### src/rtl/regfile_write_arbiter.sv
// Round-robin arbiter sharing the register-file write port between NUM_REQ writeback sources.
// Optional read bypass of the in-flight write is enabled by defining RFARB_BYPASS_EN.
module regfile_write_arbiter #(
    parameter int NUM_REQ = 3,
    parameter int ADDR_W  = 3,
    parameter int DATA_W  = 8
) (
    input  logic                      clock,
    input  logic                      reset_n,
    input  logic [NUM_REQ-1:0]        req_valid,
    input  logic [NUM_REQ*ADDR_W-1:0] req_addr,
    input  logic [NUM_REQ*DATA_W-1:0] req_data,
    output logic [NUM_REQ-1:0]        req_ready,
    output logic                      RegWrite,
    output logic [ADDR_W-1:0]         EscReg,
    output logic [DATA_W-1:0]         WriteData,
    output logic [2:0]                grant_id,
`ifdef RFARB_BYPASS_EN
    input  logic [2*ADDR_W-1:0]       byp_raddr,
    output logic [1:0]                byp_hit,
    output logic [DATA_W-1:0]         byp_data,
`endif
    output logic [7:0]                write_count
);

    localparam int unsigned NREQ_U = NUM_REQ;

    // Index reached 'off' steps after 'base', wrapping modulo NUM_REQ.
    function automatic logic [2:0] rr_next(input logic [2:0] base, input int unsigned off);
        int unsigned sum_v;
        sum_v = 32'(base) + off;
        return 3'(sum_v % NREQ_U);
    endfunction

    logic [2:0]         rr_ptr_q,      rr_ptr_d;
    logic               reg_write_q,   reg_write_d;
    logic [ADDR_W-1:0]  esc_reg_q,     esc_reg_d;
    logic [DATA_W-1:0]  write_data_q,  write_data_d;
    logic [2:0]         grant_id_q,    grant_id_d;
    logic [7:0]         write_count_q, write_count_d;

    logic [7:0]         valid_ext_s;
    logic               found_s;
    logic [2:0]         grant_idx_s;
    logic               transfer_s;
    logic [ADDR_W-1:0]  sel_addr_s;
    logic [DATA_W-1:0]  sel_data_s;

    assign valid_ext_s = 8'(req_valid);

    // Round-robin search starting just after the last granted requester.
    always_comb begin
        logic [2:0] idx_v;
        idx_v       = 3'd0;
        found_s     = 1'b0;
        grant_idx_s = 3'd0;
        for (int unsigned off = 1; off <= NREQ_U; off++) begin
            idx_v = rr_next(rr_ptr_q, off);
            if (!found_s && valid_ext_s[idx_v]) begin
                found_s     = 1'b1;
                grant_idx_s = idx_v;
            end else begin
                found_s     = found_s;
            end
        end
    end

    // Grant is suppressed during reset so nothing is handshaken and dropped.
    always_comb begin
        transfer_s = found_s && reset_n;
        if (transfer_s) begin
            req_ready = {{(NUM_REQ-1){1'b0}}, 1'b1} << grant_idx_s;
        end else begin
            req_ready = '0;
        end
    end

    // Address/data mux for the granted requester.
    always_comb begin
        sel_addr_s = '0;
        sel_data_s = '0;
        for (int i = 0; i < NUM_REQ; i++) begin
            if (grant_idx_s == 3'(i)) begin
                sel_addr_s = req_addr[i*ADDR_W +: ADDR_W];
                sel_data_s = req_data[i*DATA_W +: DATA_W];
            end else begin
                sel_addr_s = sel_addr_s;
            end
        end
    end

    // Next-state for the write port, pointer and commit counter.
    always_comb begin
        reg_write_d   = 1'b0;
        esc_reg_d     = esc_reg_q;
        write_data_d  = write_data_q;
        grant_id_d    = grant_id_q;
        rr_ptr_d      = rr_ptr_q;
        write_count_d = write_count_q;
        if (transfer_s) begin
            reg_write_d  = (sel_addr_s != '0);
            esc_reg_d    = sel_addr_s;
            write_data_d = sel_data_s;
            grant_id_d   = grant_idx_s;
            rr_ptr_d     = grant_idx_s;
        end else begin
            reg_write_d  = 1'b0;
        end
        if (reg_write_d && (write_count_q != 8'hFF)) begin
            write_count_d = write_count_q + 8'd1;
        end else begin
            write_count_d = write_count_q;
        end
    end

    // State registers with synchronous active-low reset.
    always_ff @(posedge clock) begin
        if (!reset_n) begin
            rr_ptr_q      <= 3'(NUM_REQ - 1);
            reg_write_q   <= 1'b0;
            esc_reg_q     <= '0;
            write_data_q  <= '0;
            grant_id_q    <= 3'd0;
            write_count_q <= 8'd0;
        end else begin
            rr_ptr_q      <= rr_ptr_d;
            reg_write_q   <= reg_write_d;
            esc_reg_q     <= esc_reg_d;
            write_data_q  <= write_data_d;
            grant_id_q    <= grant_id_d;
            write_count_q <= write_count_d;
        end
    end

    assign RegWrite    = reg_write_q;
    assign EscReg      = esc_reg_q;
    assign WriteData   = write_data_q;
    assign grant_id    = grant_id_q;
    assign write_count = write_count_q;

`ifdef RFARB_BYPASS_EN
    // Forward the pending write to posedge readers ahead of the negedge commit.
    always_comb begin
        byp_data = write_data_q;
        for (int j = 0; j < 2; j++) begin
            byp_hit[j] = reg_write_q && (esc_reg_q == byp_raddr[j*ADDR_W +: ADDR_W])
                         && (esc_reg_q != '0);
        end
    end
`endif

endmodule

### config.mk
export PLATFORM = ihp-sg13g2
export DESIGN_NAME = regfile_write_arbiter
export DESIGN_NICKNAME = d
export VERILOG_FILES = /design/src/rtl/regfile_write_arbiter.sv
export SDC_FILE = /design/constraint.sdc
export NUM_CORES = 1
export LEC_CHECK = 0
export BUFFER_PORTS_ARGS = -buffer_cell sg13g2_buf_2
export CAP_MARGIN = 20
export CORE_UTILIZATION = 30
export DETAILED_ROUTE_END_ITERATION = 8
export PLACE_DENSITY = 0.56
export SLEW_MARGIN = 15
export SYNTH_ARGS = -nofsm -noshare
export SYNTH_HDL_FRONTEND = slang
export SYNTH_SLANG_ARGS = --single-unit
### constraint.sdc
create_clock -name clock -period 3.5 [get_ports clock]
set_input_delay 0.175 -clock clock [delete_from_list [all_inputs] [get_ports clock]]
set_output_delay 0.175 -clock clock [all_outputs]
set_load 0.05 [all_outputs]
### ihp-sg13g2_excerpts/config.mk
# From ihp-sg13g2/config.mk (excerpt)
# The design's config.mk overrides what is set with ?=.
export DONT_USE_CELLS += \
sg13g2_lgcp_1 \
sg13g2_sighold \
sg13g2_slgcp_1 \
sg13g2_dfrbp_2
export CORE_MARGIN ?= 17.5
export PLACE_DENSITY ?= 0.65
export MIN_ROUTING_LAYER    ?= Metal2
export MAX_ROUTING_LAYER    ?= Metal5
### ihp-sg13g2_excerpts/tech.lef
# From ihp-sg13g2/lef/sg13g2_tech.lef (excerpt)
LAYER Metal1
  TYPE ROUTING ;
  DIRECTION HORIZONTAL ;
  PITCH 0.42 ;
  WIDTH 0.16 ;
END Metal1
LAYER Metal2
  TYPE ROUTING ;
  DIRECTION VERTICAL ;
  PITCH 0.48 ;
  WIDTH 0.20 ;
END Metal2
LAYER Metal3
  TYPE ROUTING ;
  DIRECTION HORIZONTAL ;
  PITCH 0.42 ;
  WIDTH 0.20 ;
END Metal3
LAYER Metal4
  TYPE ROUTING ;
  DIRECTION VERTICAL ;
  PITCH 0.48 ;
  WIDTH 0.20 ;
END Metal4
LAYER Metal5
  TYPE ROUTING ;
  DIRECTION HORIZONTAL ;
  PITCH 0.42 ;
  WIDTH 0.20 ;
END Metal5
# From ihp-sg13g2/lef/sg13g2_stdcell.lef (excerpt)
SITE CoreSite
  CLASS CORE ;
  SIZE 0.48 BY 3.78 ;
END CoreSite
### ihp-sg13g2_excerpts/setRC.tcl
# From ihp-sg13g2/setRC.tcl (excerpt)
# Resistance in kohm and capacitance in pF, per um of wire. Final timing uses extracted values instead.
set_layer_rc -layer Metal2 -resistance 2.53519E-03 -capacitance 1.69121E-04
set_layer_rc -layer Metal3 -resistance 1.54329E-03 -capacitance 1.82832E-04
set_layer_rc -layer Metal4 -resistance 6.31424E-04 -capacitance 1.66454E-04
set_layer_rc -layer Metal5 -resistance 6.84051E-04 -capacitance 8.57431E-05
set_wire_rc -signal -resistance 2.07259E-03 -capacitance 1.73072E-04
set_wire_rc -clock -resistance 2.48603E-03 -capacitance 1.44812E-04
### ihp-sg13g2_excerpts/cells.lib
/* Excerpt of the cell library that the flow read, with its values unchanged. It holds, for a
   selection of cell families, the type with the most instances after synthesis of run 1. It also
   covers part of the worst setup path after layout of run 1. Some of that path's arcs have their
   delay table, with only the index points near the path's slews and loads. Of an arc's conditions,
   only those that set its delay on the path are kept. Everything else is left out. */
/* ihp-sg13g2/lib/sg13g2_stdcell_typ_1p20V_25C.lib */
library (sg13g2_stdcell_typ_1p20V_25C) {
  delay_model : table_lookup;
  capacitive_load_unit (1,pf);
  leakage_power_unit : "1pW";
  time_unit : "1ns";
  voltage_unit : "1V";
  nom_temperature : 25;
  nom_voltage : 1.2;
  operating_conditions (sg13g2_stdcell_typ_1p20V_25C) {
    process : 1;
    temperature : 25;
    voltage : 1.2;
  }
  lu_table_template (TIMING_DELAY_7x7ds1) {
    variable_1 : input_net_transition;
    variable_2 : total_output_net_capacitance;
  }
  cell (sg13g2_a21o_1) {
    area : 12.7008;
    cell_leakage_power : 158.296;
    pin (X) {
      direction : "output";
      function : "((A1*A2)+B1)";
      max_capacitance : 0.3;
    }
    pin (A1) {
      direction : "input";
      capacitance : 0.00271758;
      rise_capacitance : 0.00270998;
      fall_capacitance : 0.00272519;
    }
    pin (A2) {
      direction : "input";
      capacitance : 0.00280734;
      rise_capacitance : 0.00285139;
      fall_capacitance : 0.00276328;
    }
    pin (B1) {
      direction : "input";
      capacitance : 0.00263163;
      rise_capacitance : 0.00269596;
      fall_capacitance : 0.00256731;
    }
  }
  cell (sg13g2_a221oi_1) {
    area : 14.5152;
    pin (Y) {
      direction : "output";
      function : "!((A1*A2)+(B1*B2)+C1)";
      max_capacitance : 0.3;
      timing () {
        related_pin : "B1";
        timing_sense : negative_unate;
        timing_type : combinational;
        when : "(A1 * !A2 * B2 * !C1)";
        cell_rise (TIMING_DELAY_7x7ds1) {
          index_1 ("0.0186, 0.0966");
          index_2 ("0.001, 0.0234, 0.039");
          values ( \
            "0.0954356, 0.296232, 0.433787", \
            "0.122105, 0.32595, 0.464102" \
          );
        }
      }
    }
    pin (A1) {
      direction : "input";
      capacitance : 0.00296655;
      rise_capacitance : 0.00294125;
      fall_capacitance : 0.00299185;
    }
    pin (A2) {
      direction : "input";
      capacitance : 0.00300247;
      rise_capacitance : 0.00305076;
      fall_capacitance : 0.00295419;
    }
    pin (B1) {
      direction : "input";
      capacitance : 0.00292453;
      rise_capacitance : 0.00291621;
      fall_capacitance : 0.00293285;
    }
    pin (B2) {
      direction : "input";
      capacitance : 0.00302059;
      rise_capacitance : 0.00308525;
      fall_capacitance : 0.00295594;
    }
    pin (C1) {
      direction : "input";
      capacitance : 0.0028559;
      rise_capacitance : 0.00293337;
      fall_capacitance : 0.00277843;
    }
  }
  cell (sg13g2_and2_1) {
    area : 9.072;
    pin (X) {
      direction : "output";
      function : "(A*B)";
      max_capacitance : 0.3;
      timing () {
        related_pin : "A";
        timing_sense : positive_unate;
        timing_type : combinational;
        cell_fall (TIMING_DELAY_7x7ds1) {
          index_1 ("0.0186, 0.0966");
          index_2 ("0.001, 0.0234");
          values ( \
            "0.0563805, 0.112298", \
            "0.0899375, 0.147249" \
          );
        }
      }
    }
    pin (A) {
      direction : "input";
      capacitance : 0.00254256;
      rise_capacitance : 0.00254437;
      fall_capacitance : 0.00254074;
    }
    pin (B) {
      direction : "input";
      capacitance : 0.00253612;
      rise_capacitance : 0.0025895;
      fall_capacitance : 0.00248274;
    }
  }
  cell (sg13g2_buf_1) {
    area : 7.2576;
    cell_leakage_power : 110.317;
    pin (X) {
      direction : "output";
      function : "A";
      max_capacitance : 0.3;
    }
    pin (A) {
      direction : "input";
      capacitance : 0.00226339;
      rise_capacitance : 0.00229273;
      fall_capacitance : 0.00223405;
    }
  }
  cell (sg13g2_dfrbpq_1) {
    area : 48.9888;
    cell_leakage_power : 510.516;
    pin (Q) {
      direction : "output";
      function : "IQ";
      max_capacitance : 0.3;
      timing () {
        related_pin : "CLK";
        timing_sense : non_unate;
        timing_type : rising_edge;
        cell_fall (TIMING_DELAY_7x7ds1) {
          index_1 ("0.0186, 0.0966, 0.174");
          index_2 ("0.001, 0.0234, 0.039");
          values ( \
            "0.154285, 0.209118, 0.243731", \
            "0.191894, 0.246853, 0.281603", \
            "0.217177, 0.272107, 0.306819" \
          );
        }
      }
    }
    pin (CLK) {
      direction : "input";
      capacitance : 0.00276968;
      rise_capacitance : 0.00296935;
      fall_capacitance : 0.00253673;
    }
    pin (D) {
      direction : "input";
      capacitance : 0.00141962;
      rise_capacitance : 0.00140953;
      fall_capacitance : 0.00142972;
    }
    pin (RESET_B) {
      direction : "input";
      capacitance : 0.00508666;
      rise_capacitance : 0.00509659;
      fall_capacitance : 0.00507838;
    }
    ff (IQ,IQN) {
      clear : "RESET_B'";
      clocked_on : "CLK";
      next_state : "D";
    }
  }
  cell (sg13g2_nand2_1) {
    area : 7.2576;
    cell_leakage_power : 81.2456;
    pin (Y) {
      direction : "output";
      function : "!(A*B)";
      max_capacitance : 0.3;
    }
    pin (A) {
      direction : "input";
      capacitance : 0.00288593;
      rise_capacitance : 0.00292764;
      fall_capacitance : 0.00284422;
    }
    pin (B) {
      direction : "input";
      capacitance : 0.00297812;
      rise_capacitance : 0.00309603;
      fall_capacitance : 0.0028602;
    }
  }
  cell (sg13g2_nand2b_1) {
    area : 9.072;
    pin (Y) {
      direction : "output";
      function : "!(!A_N*B)";
      max_capacitance : 0.3;
      timing () {
        related_pin : "A_N";
        timing_sense : positive_unate;
        timing_type : combinational;
        cell_rise (TIMING_DELAY_7x7ds1) {
          index_1 ("0.0186, 0.0966");
          index_2 ("0.001, 0.0234");
          values ( \
            "0.0520899, 0.117563", \
            "0.0854411, 0.151485" \
          );
        }
      }
    }
    pin (A_N) {
      direction : "input";
      capacitance : 0.00224218;
      rise_capacitance : 0.0022721;
      fall_capacitance : 0.00221226;
    }
    pin (B) {
      direction : "input";
      capacitance : 0.00302537;
      rise_capacitance : 0.00314371;
      fall_capacitance : 0.00290704;
    }
  }
}
## Use of the excerpt's cells after synthesis of run 1

Instances and area:

| cell | count | total area (um^2) |
|---|---|---|
| dfrbpq_1 | 23 | 1126.7 |
| a21o_1 | 17 | 215.9 |
| nand2_1 | 17 | 123.4 |
| buf_1 | 11 | 79.8 |
| and2_1 | 10 | 90.7 |
| nand2b_1 | 5 | 45.4 |
| a221oi_1 | 2 | 29.0 |
| types not in the excerpt (20) | 72 | 703.6 |
| total | 157 | 2414.6 |

## Slew, load and delay along the final worst setup path of run 1

Loads are pin plus wire capacitance. Wire resistance can move a delay away from a plain table lookup.

| start of the path | value |
|---|---|
| path type | reg2reg |
| clock arrival at the launching flip-flop | 0.1898 ns |

Arcs:

| cell | pins | edges | input wire delay (ns) | slew at the input (ns) | load (pF) | cell delay (ns) | arrival at the output (ns) |
|---|---|---|---|---|---|---|---|
| dfrbpq_1 | CLK to Q | rise to fall | 0.0000 | 0.0435 | 0.0232 | 0.2205 | 0.4103 |
| and2_1 | A to X | fall to fall | 0.0003 | 0.0774 | 0.0080 | 0.0996 | 0.5102 |
| a221oi_1 | B1 to Y | fall to rise | 0.0000 | 0.0355 | 0.0368 | 0.4201 | 0.9303 |
| a22oi_1 | A2 to Y | rise to fall | 0.0009 | 0.5065 | 0.0078 | 0.2017 | 1.1329 |
| and4_1 | A to X | fall to fall | 0.0000 | 0.1282 | 0.0067 | 0.1235 | 1.2565 |
| buf_1 | A to X | fall to fall | 0.0000 | 0.0346 | 0.0313 | 0.1325 | 1.3890 |
| buf_1 | A to X | fall to fall | 0.0002 | 0.1026 | 0.0367 | 0.1731 | 1.5624 |
| nor3_1 | B to Y | fall to rise | 0.0008 | 0.1193 | 0.0026 | 0.1156 | 1.6787 |
| nand2b_1 | A_N to Y | rise to rise | 0.0000 | 0.0835 | 0.0028 | 0.0850 | 1.7638 |

| end of the path | value |
|---|---|
| arrival time | 1.7638 ns |
| data required time | 3.5775 ns |
| slack | 1.8137 ns |

==> results by stage, run 1 <==
Floorplanning:
- The vertical die dimension is between 100 and 150 um.
- The area of the core region is a little under 8000 um^2.
- The die is about 120 um wide.
- The standard-cell row count is 23.
- The area of the die is 15560 um^2.
- The initial core utilization is 31.11%.
- The tapcell count is 0.
- The I/O pin count is 64.

Critical path:
- The end of the worst register-to-register path is write_count[0]$_SDFFE_PN0P_.
- The critical path's most frequent cell is buf_1.
- In this run the number of cells on the critical path is 8.
- The category of the worst setup path launch point is a flip-flop.
- The critical path in this run is classified as reg -> reg.
- The kind of cell with the highest combined delay on the critical path is compound AO/OA/AOI/OAI gates.
- The kind of end point of the critical path is a flip-flop.
- The arrival time of data at the critical path endpoint is between 1.5 and 2 ns.
- The largest stage delay on the critical path is about 0.42 ns.
- The buffers plus inverters on the worst setup path is 2.
- In this run the critical register-to-register path is launched from rr_ptr_q[1]$_SDFFE_PN1P_.
- The end point of the critical path is write_count[0]$_SDFFE_PN0P_.
- The path depth of the worst reg2reg path is 8.
- The library cell contributing the largest single delay on the critical path is a221oi_1.
- Traced cell by cell, the critical path runs through and2_1, a221oi_1, a22oi_1, and4_1, buf_1, buf_1, nor3_1, nand2b_1.
- Along the worst path, the maximum fanout reaches 8.
- The startpoint of the worst setup timing path is rr_ptr_q[1]$_SDFFE_PN1P_.
- For flop-to-flop paths, the worst setup slack is ~1.8 ns.
- The required time of the critical path is roughly 3.6 ns.

Power:
- The internal power of the cells totals between 400 and 500 uW.
- The combinational power share is a little under a fifth.
- The worst-case IR drop observed on VDD is roughly 1.5 mV.
- The switching power total is between 100 and 150 uW.
- Net switching is between 20% and 30% of the power.
- The standby leakage power is 298.2 nW.
- The portion of total power attributed to the clock network is between 15 and 20%.
- The sequential share of power is between 60 and 70%.
- Power spread over the standard cell area amounts to 194.3 nW/um^2.

Placement:
- During placement, the flow inserted port buffers numbering between 60 and 70.
- The detailed placement HPWL is between 4000 and 5000 um.
- The total cell area at the placement stage is roughly 3100 um^2.
- The weighted congestion at the end of routability-driven global placement is 0.5099.

Synth:
- The cell type contributing the most total cell area after synthesis is dfrbpq_1.
- Counting distinct cell types in the post-synthesis netlist gives 27.
- Each instance of the synthesized netlist takes up on average between 15 and 20 um^2.
- dfrbpq_1 is the most common cell in the netlist.
- The post-synthesis register bit count is 23.
- Counting instances in the post-synthesis netlist gives the leading cell types as dfrbpq_1 (23), a21o_1 (17), nand2_1 (17).
- The synthesized design devotes to its leading area cell type 46.66% of total area.
- The cell count after synthesis is about 160.
- The cell area that synthesis handed to floorplanning was 2415 um^2.
- Yosys attributes the largest share of cell area to dfrbpq_1 (47%), a21o_1 (8.9%), a21oi_1 (5.3%).
- The proportion of synthesized chip area in sequential cells is a little under half.
- In the synthesized netlist the dominant register cell turns out to be dfrbpq_1.
- For this run, the number of Yosys warnings is 1.

Detailed routing:
- For this block, the routed nets add up to 5693 um of wire.
- After detailed routing, the number of remaining DRC violations is 0.
- The wire length per cell is 23.24 um.
- Across all layers, the routed design uses 1302 vias.
- The first detailed-routing pass took 4 iterations.
- The detailed-routed wire length on Metal4 is approximately 180 um.
- After the first detailed-routing iteration, the DRC count stood at 43.
- In this run the remaining antenna-violating nets after routing total 0.
- After detailed routing, the number of vias per cell comes to around 5.3.
- After detailed routing, the Metal3 layer carries 2400 um of wire.
- The wire length on Metal2 is about 3100 um.

Finish:
- Registers take 1127 um^2.
- The post-route netlist has 27.76% of its cells at a drive strength greater than 1.
- The layout overhead on the synthesized area is 31.56%.
- The multi-input logic area is between 1000 and 1500 um^2.
- The number of filler instances in the final layout is 508.
- The count of nets after finishing is between 200 and 300.
- The summed area of non-filler cells in the final layout is between 3000 and 4000 um^2.
- The number of antenna repair diodes is 0.

Timing:
- The share of the clock period used by the worst path is between 40% and 50%.
- Setup repair after global routing left no endpoint under its margin.
- The worst relative slew slack is around four fifths.
- The max-slew violation count came to 0.
- The minimum clock period is 1.686 ns.
- For this run, the top clock speed supported by timing is approximately 600 MHz.
- The pin slew with the least headroom to its limit is between 0.5 and 0.6 ns.
- Setup violations remaining at the end of the flow were counted as 0.
- The minimum hold slack is roughly 0.23 ns.
- The maximum clock skew at final layout is 0.003724 ns.
- The max-fanout violation count is 0.
- The setup TNS after final layout is 0 ns.
- The hold violation count in the final report is 0.

Clock tree:
- The number of buffers created by CTS is 5.
- The tree is rooted in a buf_4.
- The clock passes through at most 2 buffers.
- Hold repair after CTS inserted 0 buffers.
- The CTS tree is built.
- Clock tree synthesis found a total of 23 sinks.
- The number of buffers inserted to repair setup after CTS is 0.
- The H-tree depth is 2.
- After clock tree synthesis, the clock-pin slew on the worst setup and hold paths is 0.05 ns.
- The number of resized instances in the post-cts repair step is 0.
- The clock network latency to the later pin of the worst-skew pair is between 0.15 and 0.2 ns.

Worst hold path:
- The tightest min-delay check is of the in -> reg type.

Global routing:
- The initial antenna violation count was 0.
- Global routing consumed, over all layers together, under 10% of the routing resources.
- Entering global routing, the biggest net connects 9 pins.
- The first global-routing pass estimated around 8600 um of wire.
- The overall overflow remaining after global route is 0.
- The via count of the first global-routing pass is about 1400.

Run:
- Across the run, the number of max-cap violations was 0.

Run status:
- The flow ran to the end, and the final reports show no timing, DRC or antenna violations.
## power groups by stage
stage	clock network (mW)	registers, mW	logic, mW
final	0.112	0.387	0.118
after global routing	0.129	0.388	0.128
after CTS	0.119	0.387	0.119
after detailed placement	0	0.392	0.119
after global placement	0	0.391	0.118
after floorplan	0	0.419	0.0528
## through the flow
step | power, mW | std cells | util, % | worst slack, ns
CTS | 0.6244 | 245 | 40.93 | 1.842
global route | 0.6455 | 245 | 40.93 | 1.643
floorplan | 0.4715 | 179 | - | 2.189
finish | 0.6172 | 245 | 40.93 | 1.814
global placement | 0.5096 | 239 | 39.93 | 1.788
detailed placement | 0.5103 | 239 | 39.93 | 1.757
## registers in the layout, indices dropped and copies added (netlist names)
| register | cells |
|---|---|
| WriteData | 8 |
| grant_id | 1 |
| write_count | 8 |
| rr_ptr_q | 2 |
| EscReg | 3 |
| RegWrite | 1 |
## layer usage
layer   share of wire [%]  vias to the layer above  GRT usage (%)
Metal1                  -                      719              -
Metal5                  0                        -              0
Metal4                3.2                        0         0.4601
Metal2                 55                      558          12.82
Metal3                 42                       25          7.724
## worst min-delay path by stage
stage,cells after the start,start,slack (ns),to
after floorplan,2,rr_ptr_q[1]$_SDFFE_PN1P_,0.30,rr_ptr_q[1]$_SDFFE_PN1P_
after global placement,1,WriteData[6]$_SDFFE_PN0P_,0.30,WriteData[6]$_SDFFE_PN0P_
after detailed placement,1,WriteData[4]$_SDFFE_PN0P_,0.30,WriteData[4]$_SDFFE_PN0P_
after CTS,4,req_data[10],0.22,WriteData[2]$_SDFFE_PN0P_
after global routing,4,req_data[10],0.22,WriteData[2]$_SDFFE_PN0P_
final,4,req_data[9],0.23,WriteData[1]$_SDFFE_PN0P_
## cell families after synthesis
| family | after synthesis | share of synthesized area (%) |
|---|---|---|
| other | 2 | 0.6012 |
| AO/OA/AOI/OAI | 54 | 24.10 |
| buffers and inverters | 19 | 6.237 |
| flip-flops | 23 | 46.66 |
| AND/OR/NAND/NOR | 59 | 22.39 |
## worst register-to-register path: cells and delay by family (launching register included)
family | cells | stage delay, ns
compound gates | 2 | 0.62
simple gates | 4 | 0.43
buf+inv | 2 | 0.30
flops | 1 | 0.22
## cell type report
class,count,share of cell area [%]
Multi-Input combinational cell,113,35.35
Sequential cell,23,35.47
Inverter,6,1.028
Tie cell,24,5.483
Clock buffer,5,2.284
Timing Repair Buffer,73,20.22
Clock inverter,1,0.1713
## cells in the final DEF (no fill, tap or decap), drive strengths merged
cell type / Yosys / layout
and2: 10 / 10
nand3b: 1 / 1
nor4: 1 / 1
or3: 3 / 3
tielo: 1 / 1
and4: 2 / 2
or2: 2 / 2
nand2b: 5 / 5
or4: 1 / 1
buf: 13 / 78
nand3: 4 / 4
a21oi: 14 / 14
inv: 6 / 7
tiehi: 1 / 23
a21o: 17 / 17
nor2: 3 / 3
a221oi: 2 / 2
nand2: 17 / 17
o21ai: 10 / 10
dfrbpq: 23 / 23
nand4: 1 / 1
a22oi: 11 / 11
nor2b: 2 / 2
nor3: 7 / 7
Note: power is estimated with default switching activity, not from simulation.
==> run 2: changes to the inputs <==
==> constraint.sdc (replaced) <==
create_clock -name clock -period 1.7 [get_ports clock]
set_input_delay 0.085 -clock clock [delete_from_list [all_inputs] [get_ports clock]]
set_output_delay 0.085 -clock clock [all_outputs]
set_load 0.05 [all_outputs]
==> run 2 against run 1 <==
Clock power is 100% higher. Design area did not move. Count of clock-buffer cells in the layout did not move. Clock skew barely moved. Largest power group unchanged. Highest routed layer unchanged.
==> results by stage, run 2 (same netlist as run 1, synthesis figures left out) <==
Timing:
- The hold violation count in the final report came to 0 (unchanged).
- The setup TNS after final layout was 0 ns (unchanged).
- Unrepaired setup endpoints after global routing: no (unchanged).
- The final count of negative-setup-slack endpoints was 0 (unchanged).
- The minimum clock period is 1.492 ns.
- The max-slew violation count was 0 (unchanged).
- The minimum hold slack came to 0.1395 ns (was 0.2323 ns).
- The maximum clock skew at final layout is 0.003513 ns (was 0.003724 ns).
- The worst relative slew slack came to 85.60% (was 79.80%).
- The achievable frequency is ~670 MHz.
- The share of the clock period used by the worst path is 87.75%.
- The pin slew with the least headroom to its limit is 0.3610 ns (was 0.5065 ns).
- The max-fanout violation count is 0 (unchanged).

Clock tree:
- The CTS tree was built (unchanged).
- The clock input transition at the sequential cells of the worst setup and hold paths is 0.04 ns (was 0.05 ns).
- The number of buffers created by CTS was 5 (unchanged).
- The number of resized instances in the post-cts repair step is 0 (unchanged).
- The buffer depth of the longest clock path is 2 (unchanged).
- The TritonCTS sink count is 23 (unchanged).
- The number of buffers inserted to repair setup after CTS was 0 (unchanged).
- The cts-stage hold buffer count was 0 (unchanged).
- The clock root buffer master is buf_4 (unchanged).
- The clock network latency to the later pin of the worst-skew pair is 0.19 ns (about the same).
- The H-tree depth is 2 (unchanged).

Critical path:
- The path depth of the worst reg2reg path was 7 (was 8).
- The kind of end point of the critical path was a primary output (was flip-flop).
- The buffers plus inverters on the worst setup path is 3 (was 2).
- The category of the worst setup path launch point is a flip-flop (unchanged).
- Sequence of cells on the critical path: a21o_1, a221oi_1, buf_1, buf_1, nor3_1, buf_2 (was and2_1, a221oi_1, a22oi_1, and4_1, buf_1, buf_1, nor3_1, nand2b_1).
- The required time of the critical path was 1.62 ns (was 3.58 ns).
- The type of the worst setup path is reg -> out (was reg -> reg).
- The library cell contributing the largest single delay on the critical path is a221oi_1 (unchanged).
- The arrival time of data at the critical path endpoint is 1.41 ns (was 1.76 ns).
- The kind of cell with the highest combined delay on the critical path is buffers and inverters (was compound AO/OA/AOI/OAI gates).
- The highest net fanout along the worst path is 8 (unchanged).
- The largest stage delay on the critical path is 0.29 ns (was 0.42 ns).
- The critical path's most frequent cell is buf_1 (unchanged).
- The total stage count of the critical path is 6 (was 8).

Detailed routing:
- The DRC violation count after routing was 0 (unchanged).
- The detailed router's first-iteration violation count is 49 (was 43).
- The post-detailed-route count of antenna-violating nets is 0 (unchanged).
- The total via count after detailed routing is 1249 (was 1302).
- The wire length after detailed routing is 5673 um (was 5693 um).
- The wire length per cell was 23.16 um (was 23.24 um).
- The number of iterations in the first detailed-routing pass was 4 (unchanged).
- The detail-routed via count per cell came to 5.098 (was 5.314).

Floorplanning:
- The I/O pin count is 64 (unchanged).
- The area of the core region is 7762 um^2 (unchanged).
- The floorplan die width is 124.7 um (unchanged).
- The tapcell count was 0 (unchanged).
- The initial core utilization is 31.11% (unchanged).
- The vertical die dimension is 124.7 um (unchanged).
- The area of the die is 15560 um^2 (unchanged).
- The standard-cell row count is 23 (unchanged).

Run status:
- Outcome: finished, final reports clean (unchanged).

Run:
- The number of max-capacitance violations reported is 0 (unchanged).

Finish:
- The number of antenna repair diodes was 0 (unchanged).
- The summed area of non-filler cells in the final layout is 3177 um^2 (unchanged).
- The count of nets after finishing came to 284 (unchanged).
- The layout overhead on the synthesized area was 31.56% (unchanged).
- The final instance count without filler cells is 245 (unchanged).
- The leading cell type in the layout, fill and taps excluded is buf_2 (unchanged).
- Most frequent cells in the layout: buf_2 (62), dfrbpq_1 (23), tiehi (23) (unchanged).
- The number of filler instances in the final layout was 514 (was 508).
- The ratio of cells with drive above 1 in the final layout is 27.76% (unchanged).

Placement:
- The number of placed instances with taps included is 239 (unchanged).
- The detailed placement HPWL is 4813 um (was 4710 um).
- The total cell area at the placement stage is 3099 um^2 (unchanged).
- The number of I/O port buffers is 62 (unchanged).
- The weighted congestion at the end of routability-driven global placement is 0.5201 (was 0.5099).

Global routing:
- The maximum number of pins on one net before global-route repair is 9 (unchanged).
- The overall overflow remaining after global route is 0 (unchanged).
- The via count of the first global-routing pass was 1387 (was 1366).
- The global routing usage summed across all routing layers is 5.172% (was 5.074%).
- The first-pass GRT wire length is 8762 um (was 8604 um).
- The initial antenna violation count is 0 (unchanged).

Power:
- The total power is 1.268 mW (was 617.2 uW).
- The standby leakage power is 296.2 nW (was 298.2 nW).
- The power per standard cell area is 399.0 nW/um^2 (was 194.3 nW/um^2).
- The worst-case vdd ir drop came to 3.758 mV (was 1.525 mV).

Worst hold path:
- The class of the tightest hold or removal check was in -> reg (unchanged).
- The worst hold path depth is 4 (unchanged).
-- run 2: layout make-up --
type                       count  area, um^2  share of cell area, %
sequential                    23        1127                  35.47
multi-input combinational    113        1123                  35.35
timing repair buffer          73       642.3                  20.22
tie                           24       174.2                  5.483
clock buffer                   5       72.58                  2.284
inverter                       6       32.66                  1.028
clock inverter                 1       5.443                 0.1713
-- run 2: worst paths after layout --
path,end,start,slack (ns)
min,WriteData[5]$_SDFFE_PN0P_,req_data[13],0.14
max reg2reg,write_count[1]$_SDFFE_PN0P_,rr_ptr_q[1]$_SDFFE_PN1P_,0.25
max,req_ready[0],rr_ptr_q[1]$_SDFFE_PN1P_,0.21
min reg2reg,WriteData[4]$_SDFFE_PN0P_,WriteData[4]$_SDFFE_PN0P_,0.31
-- run 2: stage by stage --
| step | utilization, % | setup WS, ns |
|---|---|---|
| after floorplan | - | 0.4786 |
| after global placement | 39.93 | 0.2718 |
| after detailed placement | 39.93 | 0.2434 |
| after CTS | 40.93 | 0.1857 |
| after global routing | 40.93 | 0.05446 |
| final | 40.93 | 0.2082 |
-- run 2: per-layer routing --
metal   routed length (um)  part of all wire [%]  track usage (%)  vias to the layer above
Metal5                   0                     0                0                        -
Metal4                  63                   1.1                0                        0
Metal3                2292                    40            7.473                        5
Metal2                3317                    58            14.08                      523
Metal1                   -                     -                -                      721
-- run 2: worst min-delay path, stage by stage --
cell and delay (ns):
buf_2 0.06, nand2_1 0.03, a21oi_1 0.05, a21o_1 0.08
-- run 2: power by group --
part           internal [mW]  switching [mW]
Sequential             0.779          0.0175
Clock                  0.110           0.118
Combinational         0.0861           0.157
Total                  0.975           0.292
==> run 3: changes to the inputs <==
--- a/config.mk
+++ b/config.mk
@@ -5,11 +5,14 @@
 export SDC_FILE = /design/constraint.sdc
 export NUM_CORES = 1
 export LEC_CHECK = 0
+export ABC_AREA = 1
 export BUFFER_PORTS_ARGS = -buffer_cell sg13g2_buf_2
 export CAP_MARGIN = 20
 export CORE_UTILIZATION = 30
 export DETAILED_ROUTE_END_ITERATION = 8
+export GPL_TIMING_DRIVEN = 0
 export PLACE_DENSITY = 0.56
+export SETUP_SLACK_MARGIN = 0.4
 export SLEW_MARGIN = 15
 export SYNTH_ARGS = -nofsm -noshare
 export SYNTH_HDL_FRONTEND = slang
==> run 3 against run 2 <==
The flow now finishes with violations (negative setup slack). Largest cell class is now buffers. Synthesized cell count grew 8.9%. Design area grew 30%. Critical path type is now reg -> reg. Largest power group is now combinational cells. Via count grew 29%. Setup slack lost 0.32 ns. Critical endpoint is now EscReg[1]$_SDFFE_PN0P_. Worst hold slack lost 0.072 ns. Global-route usage grew 0.98 points. Clock power grew 8%. Wire length grew 21%. Sequential power grew 13%. Critical path depth grew 15. Combinational power grew to 4.5 times the previous value.
==> results by stage, run 3 <==
Run status:
- Outcome: finished, violations left (was finished, final reports clean).
- The checks that failed: negative setup slack.

Detailed routing:
- The wire length per cell came to 20.68 um (was 23.16 um).
- The detailed router's first-iteration violation count is 90 (was 49).
- The DRC violation count after routing is 0 (unchanged).
- The number of iterations in the first detailed-routing pass came to 4 (unchanged).
- The wire length after detailed routing is 6866 um (was 5673 um).
- The post-detailed-route count of antenna-violating nets was 0 (unchanged).
- The total via count after detailed routing is 1606 (was 1249).
- The detail-routed via count per cell is 4.837 (was 5.098).

Critical path:
- The library cell contributing the largest single delay on the critical path is dfrbpq_2 (was a221oi_1).
- The kind of end point of the critical path is a flip-flop (was primary output).
- The critical path's most frequent cell is buf_1 (unchanged).
- The required time of the critical path came to 1.77 ns (was 1.62 ns).
- The buffers plus inverters on the worst setup path is 15 (was 3).
- The type of the worst setup path is reg -> reg (was reg -> out).
- The kind of cell with the highest combined delay on the critical path is buffers and inverters (unchanged).
- The reg-to-reg setup timing slack came to -0.12 ns (was 0.25 ns).
- The highest net fanout along the worst path is 7 (was 8).
- The largest stage delay on the critical path is 0.22 ns (was 0.29 ns).
- The category of the worst setup path launch point is a flip-flop (unchanged).
- Sequence of cells on the critical path: buf_1, nand3_1, buf_1, buf_1, buf_1, buf_1, nand3_1, buf_4, nand2_2, nand2_2, nor2_2, buf_1, buf_2, buf_1, buf_1, buf_1, buf_1, buf_1, buf_1, buf_1, o21ai_1 (was a21o_1, a221oi_1, buf_1, buf_1, nor3_1, buf_2).
- The arrival time of data at the critical path endpoint is 1.88 ns (was 1.41 ns).

Synth:
- The cell area after synthesis is 2453 um^2 (was 2415 um^2).
- The top-area cell type share of the netlist area came to 45.94% (was 46.66%).
- The mean post-synth cell area is 14.35 um^2 (was 15.38 um^2).
- The most used standard cell by instance count after synthesis is nand2_1 (was dfrbpq_1).
- The dominant synthesized flop cell is dfrbpq_1 (unchanged).
- The post-synthesis register bit count is 23 (unchanged).
- The cell count after synthesis is 171 (was 157).
- The cell type contributing the most total cell area after synthesis is dfrbpq_1 (unchanged).
- The distinct cell type count of the synthesized netlist is 24 (was 27).
- The number of warnings issued by yosys is 1 (unchanged).
- The proportion of synthesized chip area in sequential cells came to 45.94% (was 46.66%).
- Cells taking the most area after synthesis: dfrbpq_1 (46%), nand2_1 (10%), a21oi_1 (5.9%) (was dfrbpq_1 (47%), a21o_1 (8.9%), a21oi_1 (5.3%)).
- Top cells by instance count after synthesis: nand2_1 (35), dfrbpq_1 (23), a21oi_1 (16) (was dfrbpq_1 (23), a21o_1 (17), nand2_1 (17)).

Timing:
- The achievable frequency came to 550.8 MHz (was 670.3 MHz).
- The max-fanout violation count is 0 (unchanged).
- The minimum clock period came to 1.816 ns (was 1.492 ns).
- The pin slew with the least headroom to its limit is 0.2114 ns (was 0.3610 ns).
- The setup TNS after final layout is -0.8097 ns (was 0 ns).
- The worst relative slew slack is 91.57% (was 85.60%).
- The final count of negative-setup-slack endpoints was 11 (was 0).
- The max-slew violation count was 0 (unchanged).
- The final worst setup slack is -0.1156 ns (was 0.2082 ns).
- The hold violation count in the final report is 0 (unchanged).
- The maximum clock skew at final layout came to 0.003042 ns (was 0.003513 ns).
- The share of the clock period used by the worst path is 106.8% (was 87.75%).
- Unrepaired setup endpoints after global routing: yes (was no).
- The minimum hold slack is 0.06744 ns (was 0.1395 ns).

Clock tree:
- The TritonCTS sink count was 23 (unchanged).
- The CTS tree is built (unchanged).
- The buffer depth of the longest clock path came to 2 (unchanged).
- The cts-stage hold buffer count is 0 (unchanged).
- The clock root buffer master was buf_4 (unchanged).
- The clock network latency to the later pin of the worst-skew pair is 0.19 ns (about the same).
- The H-tree depth is 2 (unchanged).
- The clock input transition at the sequential cells of the worst setup and hold paths was 0.05 ns (was 0.04 ns).
- The number of buffers created by CTS is 5 (unchanged).

Power:
- The combinational power share is 48.9% (was 19.2%).
- The worst-case vdd ir drop is 7.358 mV (was 3.758 mV).
- The switching power total was 733.6 uW (was 291.9 uW).
- The power per standard cell area is 544.6 nW/um^2 (was 399.0 nW/um^2).
- The standby leakage power was 253.1 nW (was 296.2 nW).
- The switching power share of the total came to 32.73% (was 23.02%).
- The sequential share of power was 40.1% (was 62.8%).
- The internal cell power was 1.507 mW (was 975.5 uW).
- The portion of total power attributed to the clock network is 11.0% (was 18.0%).

Finish:
- The number of filler instances in the final layout was 484 (was 514).
- The layout overhead on the synthesized area is 67.75% (was 31.56%).
- The count of nets after finishing is 369 (was 284).
- The leading cell type in the layout, fill and taps excluded is buf_2 (unchanged).
- The number of antenna repair diodes came to 0 (unchanged).
- The summed area of non-filler cells in the final layout is 4115 um^2 (was 3177 um^2).
- The ratio of cells with drive above 1 in the final layout is 38.25% (was 27.76%).
- Most frequent cells in the layout: buf_2 (66), buf_1 (65), tiehi (23) (was buf_2 (62), dfrbpq_1 (23), tiehi (23)).

Global routing:
- The initial antenna violation count is 0 (unchanged).
- The via count of the first global-routing pass was 1690 (was 1387).
- The first-pass GRT wire length is 10710 um (was 8762 um).
- The global routing usage summed across all routing layers is 6.153% (was 5.172%).
- The overall overflow remaining after global route came to 0 (unchanged).
- The maximum number of pins on one net before global-route repair is 9 (unchanged).

Placement:
- The weighted congestion at the end of routability-driven global placement was 0.5763 (was 0.5201).
- The number of I/O port buffers is 62 (unchanged).
- The total cell area at the placement stage is 3260 um^2 (was 3099 um^2).
- The detailed placement HPWL is 4619 um (was 4813 um).
- The post-placement worst setup slack came to -0.1519 ns (was 0.2434 ns).

Run:
- The number of max-capacitance violations reported is 0 (unchanged).

Worst hold path:
- The class of the tightest hold or removal check is in -> reg (unchanged).

Floorplanning:
- The I/O pin count is 64 (unchanged).
- The area of the core region is 7804 um^2 (was 7762 um^2).
- The floorplan die width is 125.4 um (was 124.7 um).
- The standard-cell row count is 23 (unchanged).
- The initial core utilization is 31.43% (was 31.11%).
- The area of the die is 15730 um^2 (was 15560 um^2).
- The vertical die dimension is 125.4 um (was 124.7 um).
- The tapcell count is 0 (unchanged).
run 3: cell types whose count changed in the layout (fill, tap and decap cells not counted), moves of 9 or more:
cell / previous run / this run
buf_1: 11 / 65
nand2_2: 0 / 16
a21oi_2: 0 / 9
and2_1: 10 / 1
buf_8: 0 / 9
nor2_2: 0 / 9
run 3: power by group through the flow:
| stage | Clock [mW] | Combinational [mW] | Sequential [mW] |
|---|---|---|---|
| finish | 0.246 | 1.10 | 0.899 |
| global route | 0.281 | 1.18 | 0.906 |
| CTS | 0.258 | 1.02 | 0.897 |
| detailed placement | 0 | 0.672 | 0.910 |
| global placement | 0 | 0.663 | 0.907 |
| floorplan | 0 | 0.340 | 1.04 |
run 3: metal layers:
layer,vias up,global-route usage (%),routed length (um)
Metal1,889,-,-
Metal3,28,9.233,2920
Metal2,689,16.27,3831
Metal5,-,0,0
Metal4,0,0,114
run 3: worst register-to-register path: cells and delay by family, from the launching register on:
family / cells / stage delay (ns)
buffers and inverters: 15 / 1.08
and+or+nand+nor: 5 / 0.29
AOI/OAI and AO/OA: 1 / 0.08
DFF: 1 / 0.22
run 3: layout make-up:
cell class              instances  area, um^2  area share, %
clock inverters                 1       5.443         0.1323
tie cells                      24       174.2          4.233
multi-input cells             124        1312          31.88
repair buffers                131        1236          30.03
clock buffers                   7       87.09          2.116
flip-flops and latches         23        1136          27.60
plain buffers                   9       92.53          2.249
inverters                      13       72.58          1.764
run 3: what timing repair did:
| action | in CTS | in global routing |
|---|---|---|
| gates resized for setup | 45 | 11 |
| setup buffers | 59 | 4 |
| gates cloned | 0 | 0 |
| endpoints found under the setup margin | 21 | 26 |
| pin swaps | 19 | 13 |
run 3: final timing paths:
check / to / depth (start not counted) / from
max: EscReg[1]$_SDFFE_PN0P_ / 21 / rr_ptr_q[0]$_SDFFE_PN0P_
min: write_count[0]$_SDFFE_PN0P_ / 3 / reset_n
max reg2reg: EscReg[1]$_SDFFE_PN0P_ / 21 / rr_ptr_q[0]$_SDFFE_PN0P_
min reg2reg: write_count[7]$_SDFFE_PN0P_ / 2 / write_count[7]$_SDFFE_PN0P_
run 3: stage by stage:
step,total power [mW],std cells,utilization (%)
2_1_floorplan,1.380,193,-
3_3_place_gp,1.571,255,41.22
3_5_place_dp,1.582,261,41.78
4_1_cts,2.179,328,51.76
5_1_grt,2.370,332,52.73
6_report,2.241,332,52.73
run 3: logic make-up (layout without fill, tap and decap cells):
| logic type | Yosys count | after routing | synth area share (%) |
|---|---|---|---|
| buf+inv | 22 | 161 | 6.584 |
| flops | 23 | 23 | 45.94 |
| simple gates | 79 | 79 | 26.56 |
| other cells | 2 | 24 | 0.5918 |
| compound gates | 38 | 38 | 16.19 |
| xor+xnor | 7 | 7 | 4.143 |
